### config.mk
export PLATFORM = ihp-sg13g2
export DESIGN_NAME = serial_subtractor_flat
export DESIGN_NICKNAME = d
export VERILOG_FILES = /design/src/rtl/serial_sub_pkg.sv /design/src/rtl/serial_subtractor_if.sv /design/src/rtl/serial_subtractor_full_subtractor.sv /design/src/rtl/serial_subtractor.sv /design/src/flat_wrapper.sv
export SDC_FILE = /design/constraint.sdc
export NUM_CORES = 1
export LEC_CHECK = 0
export ABC_AREA = 1
export BUFFER_PORTS_ARGS = -buffer_cell sg13g2_buf_1
export CAP_MARGIN = 10
export CORE_MARGIN = 20
export CORE_UTILIZATION = 40
export DETAILED_ROUTE_END_ITERATION = 8
export GPL_ROUTABILITY_DRIVEN = 0
export MAX_ROUTING_LAYER = Metal4
export PLACE_DENSITY = 0.68
export SLEW_MARGIN = 30
export SYNTH_ARGS = -nofsm -noshare
export SYNTH_HDL_FRONTEND = slang
export SYNTH_HIERARCHICAL = 1
export SYNTH_SLANG_ARGS = --single-unit
### constraint.sdc
create_clock -name clk -period 1.06 [get_ports clk]
set_input_delay 0.159 -clock clk [delete_from_list [all_inputs] [get_ports clk]]
set_output_delay 0.159 -clock clk [all_outputs]
set_load 0.05 [all_outputs]
### src/rtl/serial_sub_pkg.sv
// rtl/serial_sub_pkg.sv - shared state encoding for the bit-serial subtractor
package serial_sub_pkg;

    typedef enum logic [1:0] {
        ST_IDLE = 2'd0,
        ST_RUN  = 2'd1,
        ST_DONE = 2'd2
    } state_t;

endpackage

### src/rtl/serial_subtractor_if.sv
// rtl/serial_subtractor_if.sv - start/busy/done operand and result bundle (ovf under SERIAL_SUB_SIGNED_OVF_EN)
interface serial_subtractor_if #(
    parameter int WIDTH = 8
);
    logic             start;
    logic [WIDTH-1:0] a;
    logic [WIDTH-1:0] b;
    logic             busy;
    logic             done;
    logic [WIDTH-1:0] result;
    logic             borrow_out;
`ifdef SERIAL_SUB_SIGNED_OVF_EN
    logic             ovf;
`endif

    // Sequencer side: issues operands and start, observes status and result
    modport master (
        output start, a, b,
`ifdef SERIAL_SUB_SIGNED_OVF_EN
        input  ovf,
`endif
        input  busy, done, result, borrow_out
    );

    // Subtractor side
    modport slave (
        input  start, a, b,
`ifdef SERIAL_SUB_SIGNED_OVF_EN
        output ovf,
`endif
        output busy, done, result, borrow_out
    );
endinterface

### src/rtl/serial_subtractor_full_subtractor.sv
// rtl/serial_subtractor_full_subtractor.sv - one-bit combinational full-subtractor cell
module full_subtractor (
    input  logic x,
    input  logic y,
    input  logic bin,
    output logic d,
    output logic bout
);

    // Difference bit and borrow out of x - y - bin
    always_comb begin
        d    = x ^ y ^ bin;
        bout = (~x & y) | (~(x ^ y) & bin);
    end

endmodule

### src/rtl/serial_subtractor.sv
// rtl/serial_subtractor.sv - LSB-first bit-serial unsigned subtractor (optional ovf via SERIAL_SUB_SIGNED_OVF_EN)
module serial_subtractor
    import serial_sub_pkg::*;
#(
    parameter int WIDTH = 8
) (
    input  logic              clk,
    input  logic              rst,
    serial_subtractor_if.slave bus
);

    localparam int CNT_W = $clog2(WIDTH + 1);

    state_t             state;
    state_t             state_n;
    logic [WIDTH-1:0]   a_sh;
    logic [WIDTH-1:0]   b_sh;
    logic [WIDTH-1:0]   result_q;
    logic               brw;
    logic               borrow_q;
    logic [CNT_W-1:0]   cnt;
    logic               d;
    logic               brw_n;
    logic               load;
    logic               last;
    logic               busy_c;
    logic               done_c;
`ifdef SERIAL_SUB_SIGNED_OVF_EN
    logic               a_sgn;
    logic               b_sgn;
    logic               ovf_q;
`endif

    full_subtractor u_cell (
        .x    (a_sh[0]),
        .y    (b_sh[0]),
        .bin  (brw),
        .d    (d),
        .bout (brw_n)
    );

    // State register
    always_ff @(posedge clk or posedge rst) begin
        if (rst) begin
            state <= ST_IDLE;
        end else begin
            state <= state_n;
        end
    end

    // Next state; busy/done depend on the registered state only
    always_comb begin
        state_n = state;
        load    = 1'b0;
        last    = 1'b0;
        busy_c  = 1'b0;
        done_c  = 1'b0;
        case (state)
            ST_IDLE: begin
                if (bus.start) begin
                    load    = 1'b1;
                    state_n = ST_RUN;
                end
            end
            ST_RUN: begin
                busy_c = 1'b1;
                if (cnt == CNT_W'(WIDTH - 1)) begin
                    last    = 1'b1;
                    state_n = ST_DONE;
                end
            end
            ST_DONE: begin
                busy_c  = 1'b1;
                done_c  = 1'b1;
                state_n = ST_IDLE;
            end
            default: begin
                state_n = ST_IDLE;
            end
        endcase
    end

    // Operand shifters, borrow chain, bit counter and result accumulation
    always_ff @(posedge clk or posedge rst) begin
        if (rst) begin
            a_sh     <= '0;
            b_sh     <= '0;
            result_q <= '0;
            brw      <= 1'b0;
            borrow_q <= 1'b0;
            cnt      <= '0;
`ifdef SERIAL_SUB_SIGNED_OVF_EN
            a_sgn    <= 1'b0;
            b_sgn    <= 1'b0;
            ovf_q    <= 1'b0;
`endif
        end else if (load) begin
            a_sh     <= bus.a;
            b_sh     <= bus.b;
            result_q <= '0;
            brw      <= 1'b0;
            cnt      <= '0;
`ifdef SERIAL_SUB_SIGNED_OVF_EN
            a_sgn    <= bus.a[WIDTH-1];
            b_sgn    <= bus.b[WIDTH-1];
`endif
        end else if (state == ST_RUN) begin
            result_q <= {d, result_q[WIDTH-1:1]};
            a_sh     <= {1'b0, a_sh[WIDTH-1:1]};
            b_sh     <= {1'b0, b_sh[WIDTH-1:1]};
            brw      <= brw_n;
            cnt      <= cnt + CNT_W'(1);
            if (last) begin
                borrow_q <= brw_n;
`ifdef SERIAL_SUB_SIGNED_OVF_EN
                // d is the result sign bit on the final step
                ovf_q    <= (a_sgn != b_sgn) && (d != a_sgn);
`endif
            end
        end
    end

    assign bus.busy       = busy_c;
    assign bus.done       = done_c;
    assign bus.result     = result_q;
    assign bus.borrow_out = borrow_q;
`ifdef SERIAL_SUB_SIGNED_OVF_EN
    assign bus.ovf        = ovf_q;
`endif

endmodule

### src/flat_wrapper.sv
// flat-port wrapper written by rule: the top's interface ports become plain ports
module serial_subtractor_flat import serial_sub_pkg::*;
#(
    parameter int WIDTH = 8
)
  (clk, rst, bus_start, bus_a, bus_b, bus_busy, bus_done, bus_result, bus_borrow_out);
  serial_subtractor_if #(.WIDTH(WIDTH)) bus_i ();
  input  logic clk;
  input  logic rst;
  input wire logic [$bits(bus_i.start)-1:0] bus_start;
  input wire logic [$bits(bus_i.a)-1:0] bus_a;
  input wire logic [$bits(bus_i.b)-1:0] bus_b;
  output wire logic [$bits(bus_i.busy)-1:0] bus_busy;
  output wire logic [$bits(bus_i.done)-1:0] bus_done;
  output wire logic [$bits(bus_i.result)-1:0] bus_result;
  output wire logic [$bits(bus_i.borrow_out)-1:0] bus_borrow_out;
  assign bus_i.start = bus_start;
  assign bus_i.a = bus_a;
  assign bus_i.b = bus_b;
  assign bus_busy = bus_i.busy;
  assign bus_done = bus_i.done;
  assign bus_result = bus_i.result;
  assign bus_borrow_out = bus_i.borrow_out;
  serial_subtractor #(.WIDTH(WIDTH)) u_core (.clk(clk), .rst(rst), .bus(bus_i));
endmodule
# After elaboration in Yosys (flattened, before gate mapping)
# Cells that the tools add are included.
# word_totals
regBits,32
in_bits,19
out_inout_bits,11
wordCells,45
# classes
n_addsub,1
n_eq_ne,5
n_mux,19
bitwise_logic,8
n_reduce_logical,5
# op_table
cell,count
8-bit two-way mux,6
1-bit two-way mux,8
4-bit two-way mux,2
4-bit by 1-bit adder with 4-bit output (second input constant),1
4-bit by 3-bit equality test with 1-bit output (second input constant),1
2-bit two-way mux,2
2-bit one-hot mux with 2 select lines,1
1-bit NOT,3
3-bit AND reduction,1
1-bit AND,2
2-bit by 1-bit equality test with 1-bit output (second input constant),1
2-bit equality test (second input constant),1
2-bit zero test,1
2-bit by 1-bit inequality test with 1-bit output (second input constant),1
2-bit inequality test (second input constant),1
2-bit AND reduction,1
2-bit nonzero test,1
2-bit OR reduction,1
1-bit bitwise XOR,2
1-bit bitwise OR,1

# Logic depth before layout (Yosys ltp)
# Gate-level depths: netlist of the first run.
# depth
depth_word,6
mapped_depth,7
mapped_depth_nobuf,7

# Modules after synthesis
# The synthesis of the first run kept the hierarchy.
# by_module_without_submodules
module,n_inst,cells_each,area_each_um2,seq_area_each_um2
serial_subtractor,1,147,2503.3,1567.6
full_subtractor,1,11,88.9,0.0

# Worst setup path before layout of the first run
# Ideal clock, no wire load.
# synth_path
kind,register -> output
from,register u_core.state[1]
to,output port bus_busy
t_arrival_ps,869
required_ps,901
slack_ps,32
stages_incl_launch_ff,4
n_path_buf,0
path_cell_list,dfrbpq_1 inv_1 nor2_1 nand2b_1
# synth_via
elab_chain_len,3
# synth_rtl
element,line,rtl
start: declaration,serial_subtractor.sv:14,state_t state;
start signal: assignment,serial_subtractor.sv:47,state <= state_n;
2-bit equality test / 2-bit by 1-bit equality test with 1-bit output (equally long branches),serial_subtractor.sv:58,case (state)
2-bit OR reduction (no source line) (*),n/a,
1-bit two-way mux (*),serial_subtractor.sv:58,
end: declaration,flat_wrapper.sv:13,output wire logic [$bits(bus_i.busy)-1:0] bus_busy;
# Mark *: on every way between the ends. The rest lies on a longest branch, timed or not.

# Final worst setup path of the first run
# layout_path
from,register u_core.state[0]
to,output port bus_busy
# The elaborated chain is that of the path after synthesis.

==> results of run 1 <==
==> through the flow <==
stage          area (um2)  total power (uW)  setup TNS (ns)  worst slack, ns  hold slack [ns]
2_1_floorplan        2590              3540               0           0.0317            0.258
5_1_grt              3040              4820        -0.00900         -0.00900            0.101
3_3_place_gp         2870              3870               0            0.156            0.279
4_1_cts              3010              4520               0          0.00879           0.0914
3_5_place_dp         2870              3930               0            0.130            0.285
6_report             3040              4540               0           0.0694            0.103
==> registers in the layout, indices dropped and copies added, names as in the netlist <==
register               count
u_core/brw                 1
u_core/cnt                 4
u_core/a_sh                8
u_core/state               2
u_core/bus.borrow_out      1
u_core/b_sh                8
u_core/bus.result          8
==> layout make-up <==
type | instances | area share
multi-input cells | 101 | 0.281
inverters | 20 | 0.0388
clock buffers | 9 | 0.0430
repair buffers | 46 | 0.121
flip-flops and latches | 32 | 0.516
==> cells in the final DEF, fill, tap and decap left out <==
cell type  instances
inv_1             17
buf_8              1
o21ai_1           12
dfrbpq_1          31
dfrbpq_2           1
nor2_2             1
inv_4              1
nand2b_1           2
xnor2_1            1
nor3_2             1
a22oi_1           14
inv_2              2
nand2_2            3
nand3_1            6
buf_2              6
nand2_1           54
buf_1             38
a21oi_1            2
nor2_1             5
buf_4             10
==> worst max-delay path, cell delays in order (launching register included) <==
cell and delay [ns]:
dfrbpq_2 0.20, inv_1 0.05, nor2_2 0.14, inv_4 0.07, nand2b_1 0.07, buf_8 0.10
==> power groups by stage <==
stage / combinational [uW] / sequential [uW] / clock, uW
floorplan: 817 / 2720 / 0
global placement: 1320 / 2550 / 0
detailed placement: 1360 / 2570 / 0
CTS: 1380 / 2550 / 592
global route: 1580 / 2600 / 638
finish: 1420 / 2550 / 572
==> metal layers <==
layer   part of all wire  vias to the layer above
Metal2              0.53                      525
Metal3              0.46                       10
Metal4            0.0091                        0
Metal5                 0                        -
Metal1                 -                      636
==> timing repair <==
| action | in CTS | in global routing |
|---|---|---|
| setup buffers | 0 | 2 |
| gates resized for setup | 2 | 3 |
| endpoints found under the setup margin | 1 | 3 |
| pin swaps | 0 | 1 |
==> final timing paths <==
| kind | depth (start not counted) | endpoint |
|---|---|---|
| min in group asynchronous | 3 | u_core/a_sh[6]$_DFFE_PP0P_ |
| worst max-delay path | 5 | bus_busy |
| worst max register to register | 6 | u_core/cnt[1]$_DFFE_PP0P_ |
| worst min register to register | 2 | u_core/bus.result[0]$_DFFE_PP0P_ |
| worst min-delay path | 3 | u_core/a_sh[7]$_DFFE_PP0P_ |
| max in group asynchronous | 3 | u_core/bus.result[5]$_DFFE_PP0P_ |
==> cell families (layout without fill, tap and decap cells) <==
kind of cell / after synthesis / count (layout)
compound gates: 28 / 28
xor+xnor: 1 / 1
buf+inv: 25 / 75
flops: 32 / 32
simple gates: 72 / 72
==> flow_metrics.env, run 1 <==
export IMPL_outcome="completed"
export IMPL_metal3_usage=0.0789
export IMPL_busiest_layer="Metal2"
export IMPL_ant_nets=0
export IMPL_cts_made_buffers=9
export IMPL_seq_area_frac_synth=0.605
export IMPL_rows=20
export IMPL_yosys_area_top_type="dfrbpq_1"
export IMPL_syn_inst=158
export IMPL_syn2layout_area_growth_pct=17.3
export IMPL_finalMaxSlewViolations=0
export IMPL_worstReg2RegStart="u_core/state[0]$_DFFE_PP0P_"
export IMPL_synth_cell_types=16
export IMPL_drt_first_pass_iters=3
export IMPL_arrival_ns=0.83
export IMPL_nets=229
export IMPL_synthesis_nets=177
export IMPL_period_share=0.935
export IMPL_cts_clk_slew_worst_paths_ns=0.04
export IMPL_clkPwrFrac=0.126
export IMPL_drv_cap=0
export IMPL_required_ns=0.90
export IMPL_finalCoreUtilization=0.502
export IMPL_cts_htree_levels=3
export IMPL_hp_class="primary input to flop"
export IMPL_synth_area_um2=2590
export IMPL_ys_ff_latch=32
export IMPL_finalHoldViolCount=0
export IMPL_route_metal3_wl_mm=2.09
export IMPL_synth_ff_type="dfrbpq_1"
export IMPL_grt_use_total=0.0656
export IMPL_clockBufferDepth=2
export IMPL_grt_max_degree=9
export IMPL_taps=0
export IMPL_root_buffer="buf_4"
export IMPL_start_kind="flop"
export IMPL_finalSetupViolCount=0
export IMPL_layoutNonFillerInstCount=208
export IMPL_metal2_length_mm=2.36
export IMPL_p_sw_uw=1380
export IMPL_clk_latency_ns=0.21
export IMPL_synthTopCellsByArea="dfrbpq_1, nand2_1, a22oi_1"
export IMPL_vias=1171
export IMPL_synth_area_mux_share=0
export IMPL_synth_comb_area_leader="simple AND/OR/NAND/NOR gates"
export IMPL_reg2reg_slack_ns=0.11
export IMPL_path_max_fanout=6
export IMPL_power_density_nw_per_um2=1490
export IMPL_leakage_uw=0.199
export IMPL_wl_metal4_um=41
export IMPL_initial_utilization=0.428
export IMPL_yosys_top_cells_count="nand2_1, dfrbpq_1, inv_1, a22oi_1, o21ai_1"
export IMPL_avgRoutedWirePerCell_um=21.6
export IMPL_placed_cells=197
export IMPL_drv_fanout=0
export IMPL_min_delay_start="bus_a[7]"
export IMPL_synth_xor_area_share=0.00560
export IMPL_n_fill_cell=374
export IMPL_ios=30
export IMPL_use_metal4=0
export IMPL_avgViaCountPerCell=5.63
export IMPL_slew_headroom=0.906
export IMPL_ir_drop_mv=14.0
export IMPL_crit_type="flop to output pin"
export IMPL_combPwrFrac=0.312
export IMPL_core_area_um2=6060
export IMPL_grt_util_metal2=0.114
export IMPL_fin_skew_ns=0.00413
export IMPL_overflow=0
export IMPL_multi_input_area_um2=855
export IMPL_syn_avg_cell_area_um2=16.4
export IMPL_grt_pass1_wl_mm=7.31
export IMPL_synth_most_common_cell="nand2_1"
export IMPL_seqPwrFrac=0.562
export IMPL_die_w_um=121
export IMPL_ys_warnings_count=5
export IMPL_first_iter_violations=49
export IMPL_cts_sinks=32
export IMPL_port_buffer_count=29
export IMPL_synth_compound_area_frac=0.108
export IMPL_dpl_hpwl_mm=3.54
export IMPL_layout_min_cycle_time_ns=0.991
export IMPL_antenna_found_initial=0
export IMPL_die_area_um2=14500
export IMPL_drt_wl_total_mm=4.50
export IMPL_holdBufCountCts=0
export IMPL_max_freq_mhz=1010
export IMPL_p_int_uw=3160
export IMPL_synth_top_area_frac=0.605
export IMPL_drcViolationCount=0
export IMPL_antenna_cells=0
export IMPL_cts_tree="done"
export IMPL_worst_slew_pin_slew_ns=0.235
export IMPL_grt_pass1_vias=1265
export IMPL_die_h_um=121
export IMPL_drive_above_1_share=0.125
export IMPL_synthSimpleGateAreaFrac=0.216
export IMPL_end_kind="output pin"
export IMPL_seqCellArea_um2=1570
export IMPL_cp_startpoint="u_core/state[0]$_DFFE_PP0P_"
export IMPL_switching_share=0.304
Power figures use the tool's default switching activity.
==> inputs of run 2 (changes only) <==
CORE_MARGIN = 18   (was 20)
SLEW_MARGIN = default   (was 30)
==> flow_metrics.env, run 2 (synthesis gave the netlist of run 1 again) <==
export IMPL_outcome="completed"
export IMPL_finalSetupTns_ns=0
export IMPL_first_iter_violations=57
export IMPL_critPathSlowestCell="dfrbpq_1"
export IMPL_timing_hold_ws_ns=0.106
export IMPL_arrival_ns=0.85
export IMPL_clk_latency_ns=0.21
export IMPL_layout_min_cycle_time_ns=1.01
export IMPL_grt_max_degree=9
export IMPL_drv_fanout=0
export IMPL_overflow=0
export IMPL_wl_metal4_um=23
export IMPL_taps=0
export IMPL_drt_first_pass_iters=4
export IMPL_end_kind="output pin"
export IMPL_placed_cell_area_um2=2920
export IMPL_metal2_length_mm=2.25
export IMPL_path_max_fanout=6
export IMPL_required_ns=0.90
export IMPL_cts_htree_levels=3
export IMPL_port_buffer_count=29
export IMPL_initial_utilization=0.407
export IMPL_dp_worst_setup_slack_ns=0.161
export IMPL_crit_type="flop to output pin"
export IMPL_power_density_nw_per_um2=1480
export IMPL_most_common_layout_cells="nand2_1, buf_1, dfrbpq_1, inv_1, a22oi_1"
export IMPL_cts_clk_slew_worst_paths_ns=0.04
export IMPL_cts_made_buffers=9
export IMPL_dpl_hpwl_mm=3.36
export IMPL_grt_pass1_wl_mm=7.14
export IMPL_crit_buf_inv=3
export IMPL_ant_nets=0
export IMPL_layout_commonest_cell="nand2_1"
export IMPL_grt_use_total=0.0669
export IMPL_ir_drop_mv=12.4
export IMPL_hp_class="primary input to flop"
export IMPL_layoutNonFillerInstCount=210
export IMPL_max_freq_mhz=991
export IMPL_post_route_worst_setup_slack_ns=0.0512
export IMPL_fin_skew_ns=0.00409
export IMPL_leakage_uw=0.219
export IMPL_grt_pass1_vias=1222
export IMPL_rows=21
export IMPL_ios=30
export IMPL_slew_headroom=0.912
export IMPL_cp_cell_sequence="inv_1, nor2_2, inv_2, nand2b_1, buf_4"
export IMPL_clockBufferDepth=2
export IMPL_cpPeakStageDelay_ns=0.20
export IMPL_syn2layout_area_growth_pct=18.4
export IMPL_n_fill_cell=384
export IMPL_period_share=0.952
export IMPL_worst_slew_pin_slew_ns=0.220
export IMPL_die_h_um=117
export IMPL_drcViolationCount=0
export IMPL_start_kind="flop"
export IMPL_antenna_cells=0
export IMPL_cts_sinks=32
export IMPL_placed_cells=199
export IMPL_nets=231
export IMPL_final_area_um2=3070
export IMPL_drt_wl_total_mm=4.26
export IMPL_crit_family="buffers and inverters"
export IMPL_root_buffer="buf_4"
export IMPL_die_area_um2=13600
export IMPL_antenna_found_initial=0
export IMPL_finalSetupViolCount=0
export IMPL_finalMaxSlewViolations=0
export IMPL_vias=1128
export IMPL_avgViaCountPerCell=5.37
export IMPL_die_w_um=117
export IMPL_finalHoldViolCount=0
export IMPL_avgRoutedWirePerCell_um=20.3
export IMPL_cts_tree="done"
export IMPL_core_area_um2=6360
export IMPL_route_metal3_wl_mm=1.99
export IMPL_drv_cap=0
export IMPL_drive_above_1_share=0.119
[run 2: layout make-up]
| type | instances | area [um2] | area share |
|---|---|---|---|
| flip-flops and latches | 32 | 1570 | 0.511 |
| clock buffers | 9 | 131 | 0.0426 |
| inverters | 20 | 114 | 0.0372 |
| repair buffers | 48 | 403 | 0.131 |
| multi-input cells | 101 | 855 | 0.278 |
[run 2: through the flow]
stage | total power (uW) | utilization
after global routing | 4840 | 0.482
final | 4550 | 0.482
after detailed placement | 3980 | 0.459
after floorplan | 3540 | -
after CTS | 4550 | 0.479
after global placement | 3950 | 0.459
[run 2: worst paths after layout]
| kind | endpoint | startpoint | slack (ns) | cells after the start |
|---|---|---|---|---|
| max in group asynchronous | u_core/cnt[3]$_DFFE_PP0P_ | rst | 0.54 | 3 |
| min reg2reg | u_core/bus.result[0]$_DFFE_PP0P_ | u_core/bus.result[0]$_DFFE_PP0P_ | 0.29 | 2 |
| max reg2reg | u_core/cnt[2]$_DFFE_PP0P_ | u_core/state[0]$_DFFE_PP0P_ | 0.10 | 7 |
| min | u_core/a_sh[7]$_DFFE_PP0P_ | bus_a[7] | 0.11 | 3 |
| max | bus_busy | u_core/state[0]$_DFFE_PP0P_ | 0.05 | 5 |
| min in group asynchronous | u_core/state[0]$_DFFE_PP0P_ | rst | 0.28 | 2 |
[run 2: layer usage]
| layer | global-route usage | up-vias | part of all wire |
|---|---|---|---|
| Metal5 | - | - | 0 |
| Metal4 | 0 | 0 | 0.0054 |
| Metal3 | 0.0832 | 6 | 0.47 |
| Metal2 | 0.112 | 482 | 0.53 |
| Metal1 | - | 640 | - |
[run 2: tightest hold or removal path, delay by kind of cell]
| family | cells | cell delay, ns |
|---|---|---|
| and+or+nand+nor | 1 | 0.04 |
| AOI/OAI and AO/OA | 1 | 0.04 |
| buffers and inverters | 1 | 0.05 |
[run 2: report_power, final]
group          switching, uW  total [uW]  internal (uW)
clock network            254         564            309
registers                188        2540           2350
logic                    918        1440            527
[run 2: timing repair]
action	in CTS	in global routing
hold buffers	0	0
gates cloned	0	0
resized for setup	1	1
pin swaps	0	1
setup endpoints to repair	1	1
setup buffers	0	2
==> inputs of run 3 (changes only) <==
ABC_AREA = default   (was 1)
==> flow_metrics.env, run 3 <==
export IMPL_overflow=0
export IMPL_rows=21
export IMPL_dpl_hpwl_mm=3.65
export IMPL_synth_top_area_frac=0.602
export IMPL_syn_inst=146
export IMPL_root_buffer="buf_4"
export IMPL_cp_startpoint="u_core/state[1]$_DFFE_PP0P_"
export IMPL_synthesis_nets=165
export IMPL_synth_area_um2=2610
export IMPL_layoutNonFillerInstCount=194
export IMPL_cts_clk_slew_worst_paths_ns=0.04
export IMPL_required_ns=0.90
export IMPL_crit_type="flop to output pin"
export IMPL_die_h_um=117
export IMPL_r2r_cells=5
export IMPL_slew_headroom=0.901
export IMPL_synth_most_common_cell="nand2_1"
export IMPL_ir_drop_mv=6.81
export IMPL_worst_slew_pin_slew_ns=0.248
export IMPL_n_fill_cell=392
export IMPL_yosys_top_cells_count="nand2_1, dfrbpq_1, o21ai_1, a22oi_1, buf_2"
export IMPL_cts_sinks=32
export IMPL_ys_warnings_count=5
export IMPL_nets=215
export IMPL_drcViolationCount=0
export IMPL_ant_nets=0
export IMPL_finalPower_uw=4310
export IMPL_seq_area_frac_synth=0.602
export IMPL_synth_ff_type="dfrbpq_1"
export IMPL_cts_made_buffers=9
export IMPL_holdBufCountCts=0
export IMPL_avgRoutedWirePerCell_um=24.5
export IMPL_port_buffer_count=29
export IMPL_syn_avg_cell_area_um2=17.8
export IMPL_worstReg2RegStart="u_core/state[0]$_DFFE_PP0P_"
export IMPL_cpPeakStageDelay_ns=0.23
export IMPL_period_share=0.924
export IMPL_rsz0062_at_grt="no"
export IMPL_grt_use_total=0.0729
export IMPL_fin_skew_ns=0.00562
export IMPL_avgViaCountPerCell=5.88
export IMPL_leakage_uw=0.222
export IMPL_syn2layout_area_growth_pct=14.9
export IMPL_dp_worst_setup_slack_ns=0.126
export IMPL_antenna_cells=0
export IMPL_cts_tree="done"
export IMPL_end_kind="output pin"
export IMPL_ios=30
export IMPL_finalHoldViolCount=0
export IMPL_power_density_nw_per_um2=1440
export IMPL_path_max_fanout=4
export IMPL_antenna_found_initial=0
export IMPL_arrival_ns=0.82
export IMPL_finalSetupViolCount=0
export IMPL_post_route_worst_setup_slack_ns=0.0802
export IMPL_drive_above_1_share=0.103
export IMPL_drv_fanout=0
export IMPL_ys_ff_latch=32
export IMPL_post_cts_setup_buffers=1
export IMPL_start_kind="flop"
export IMPL_rr_endpoint="u_core/bus.result[2]$_DFFE_PP0P_"
export IMPL_first_iter_violations=107
export IMPL_grt_max_degree=9
export IMPL_placed_cells=184
export IMPL_core_area_um2=6360
export IMPL_layout_commonest_cell="nand2_1"
export IMPL_clockBufferDepth=2
export IMPL_die_w_um=117
export IMPL_most_common_layout_cells="nand2_1, buf_1, dfrbpq_1, o21ai_1, a22oi_1"
export IMPL_vias=1141
export IMPL_finalSetupTns_ns=0
export IMPL_outcome="completed"
export IMPL_drv_cap=0
export IMPL_grt_pass1_wl_mm=7.59
export IMPL_synth_cell_types=20
export IMPL_yosys_area_top_type="dfrbpq_1"
export IMPL_die_area_um2=13600
export IMPL_critPathSlowestCell="dfrbpq_1"
export IMPL_cp_cell_sequence="inv_1, nor2_1, buf_1"
export IMPL_drt_first_pass_iters=4
export IMPL_cp_endpoint="bus_done"
export IMPL_clk_latency_ns=0.22
export IMPL_max_freq_mhz=1020
export IMPL_grt_pass1_vias=1155
export IMPL_reg2reg_slack_ns=0.11
export IMPL_layout_min_cycle_time_ns=0.980
export IMPL_finalMaxSlewViolations=0
export IMPL_initial_utilization=0.409
export IMPL_taps=0
export IMPL_cts_htree_levels=3
export IMPL_synthTopCellsByArea="dfrbpq_1, nand2_1, a22oi_1"
export IMPL_drt_wl_total_mm=4.75
export IMPL_cts_resized_gates=0
export IMPL_hp_class="primary input to flop"
[run 3: layout make-up]
| class | count | area, um2 | share of cell area |
|---|---|---|---|
| Clock buffer | 9 | 131 | 0.0436 |
| Inverter | 3 | 16.3 | 0.00545 |
| Sequential cell | 32 | 1570 | 0.524 |
| Multi-Input combinational cell | 102 | 905 | 0.302 |
| Timing Repair Buffer | 48 | 374 | 0.125 |
[run 3: kinds of logic (layout without fill, tap and decap cells)]
kind of cell / Yosys count / count (layout) / synth area share
xor+xnor: 3 / 3 / 0.0167
compound gates: 32 / 32 / 0.124
mux: 1 / 1 / 0.00697
simple gates: 66 / 66 / 0.200
buf+inv: 12 / 60 / 0.0508
flops: 32 / 32 / 0.602
[run 3: per-stage QoR]
stage / util / instance area [um2] / hold WS, ns
global route: 0.470 / 2990 / 0.0744
CTS: 0.470 / 2990 / 0.0900
detailed placement: 0.449 / 2850 / 0.280
floorplan: - / 2610 / 0.255
global placement: 0.449 / 2850 / 0.275
finish: 0.470 / 2990 / 0.0963
[run 3: how the worst min path moves through the flow]
stage | from | endpoint | slack [ns] | cells past startpoint
after global placement | u_core/b_sh[1]$_DFFE_PP0P_ | u_core/b_sh[1]$_DFFE_PP0P_ | 0.28 | 2
final | bus_a[7] | u_core/a_sh[7]$_DFFE_PP0P_ | 0.1 | 3
after detailed placement | u_core/b_sh[3]$_DFFE_PP0P_ | u_core/b_sh[3]$_DFFE_PP0P_ | 0.28 | 2
after CTS | bus_a[7] | u_core/a_sh[7]$_DFFE_PP0P_ | 0.09 | 3
after global routing | bus_a[7] | u_core/a_sh[7]$_DFFE_PP0P_ | 0.07 | 3
after floorplan | bus_a[7] | u_core/a_sh[7]$_DFFE_PP0P_ | 0.25 | 2
[run 3: power by group]
| part | total (uW) | internal (uW) | switching, uW |
|---|---|---|---|
| clock network | 591 | 310 | 281 |
| registers | 2510 | 2300 | 210 |
| logic | 1210 | 427 | 786 |
| total | 4310 | 3030 | 1280 |
[run 3: metal layers]
layer / vias up / wire [um] / global-route usage
Metal1: 612 / - / -
Metal2: 517 / 2760 / 0.149
Metal3: 12 / 1930 / 0.0707
Metal4: 0 / 58 / 0
Metal5: - / 0 / -
[run 3: critical path: cells and delay by family (launching register included)]
kind / cells / cell delay [ns]
buffers and inverters: 2 / 0.28
DFF: 1 / 0.23
and+or+nand+nor: 1 / 0.08
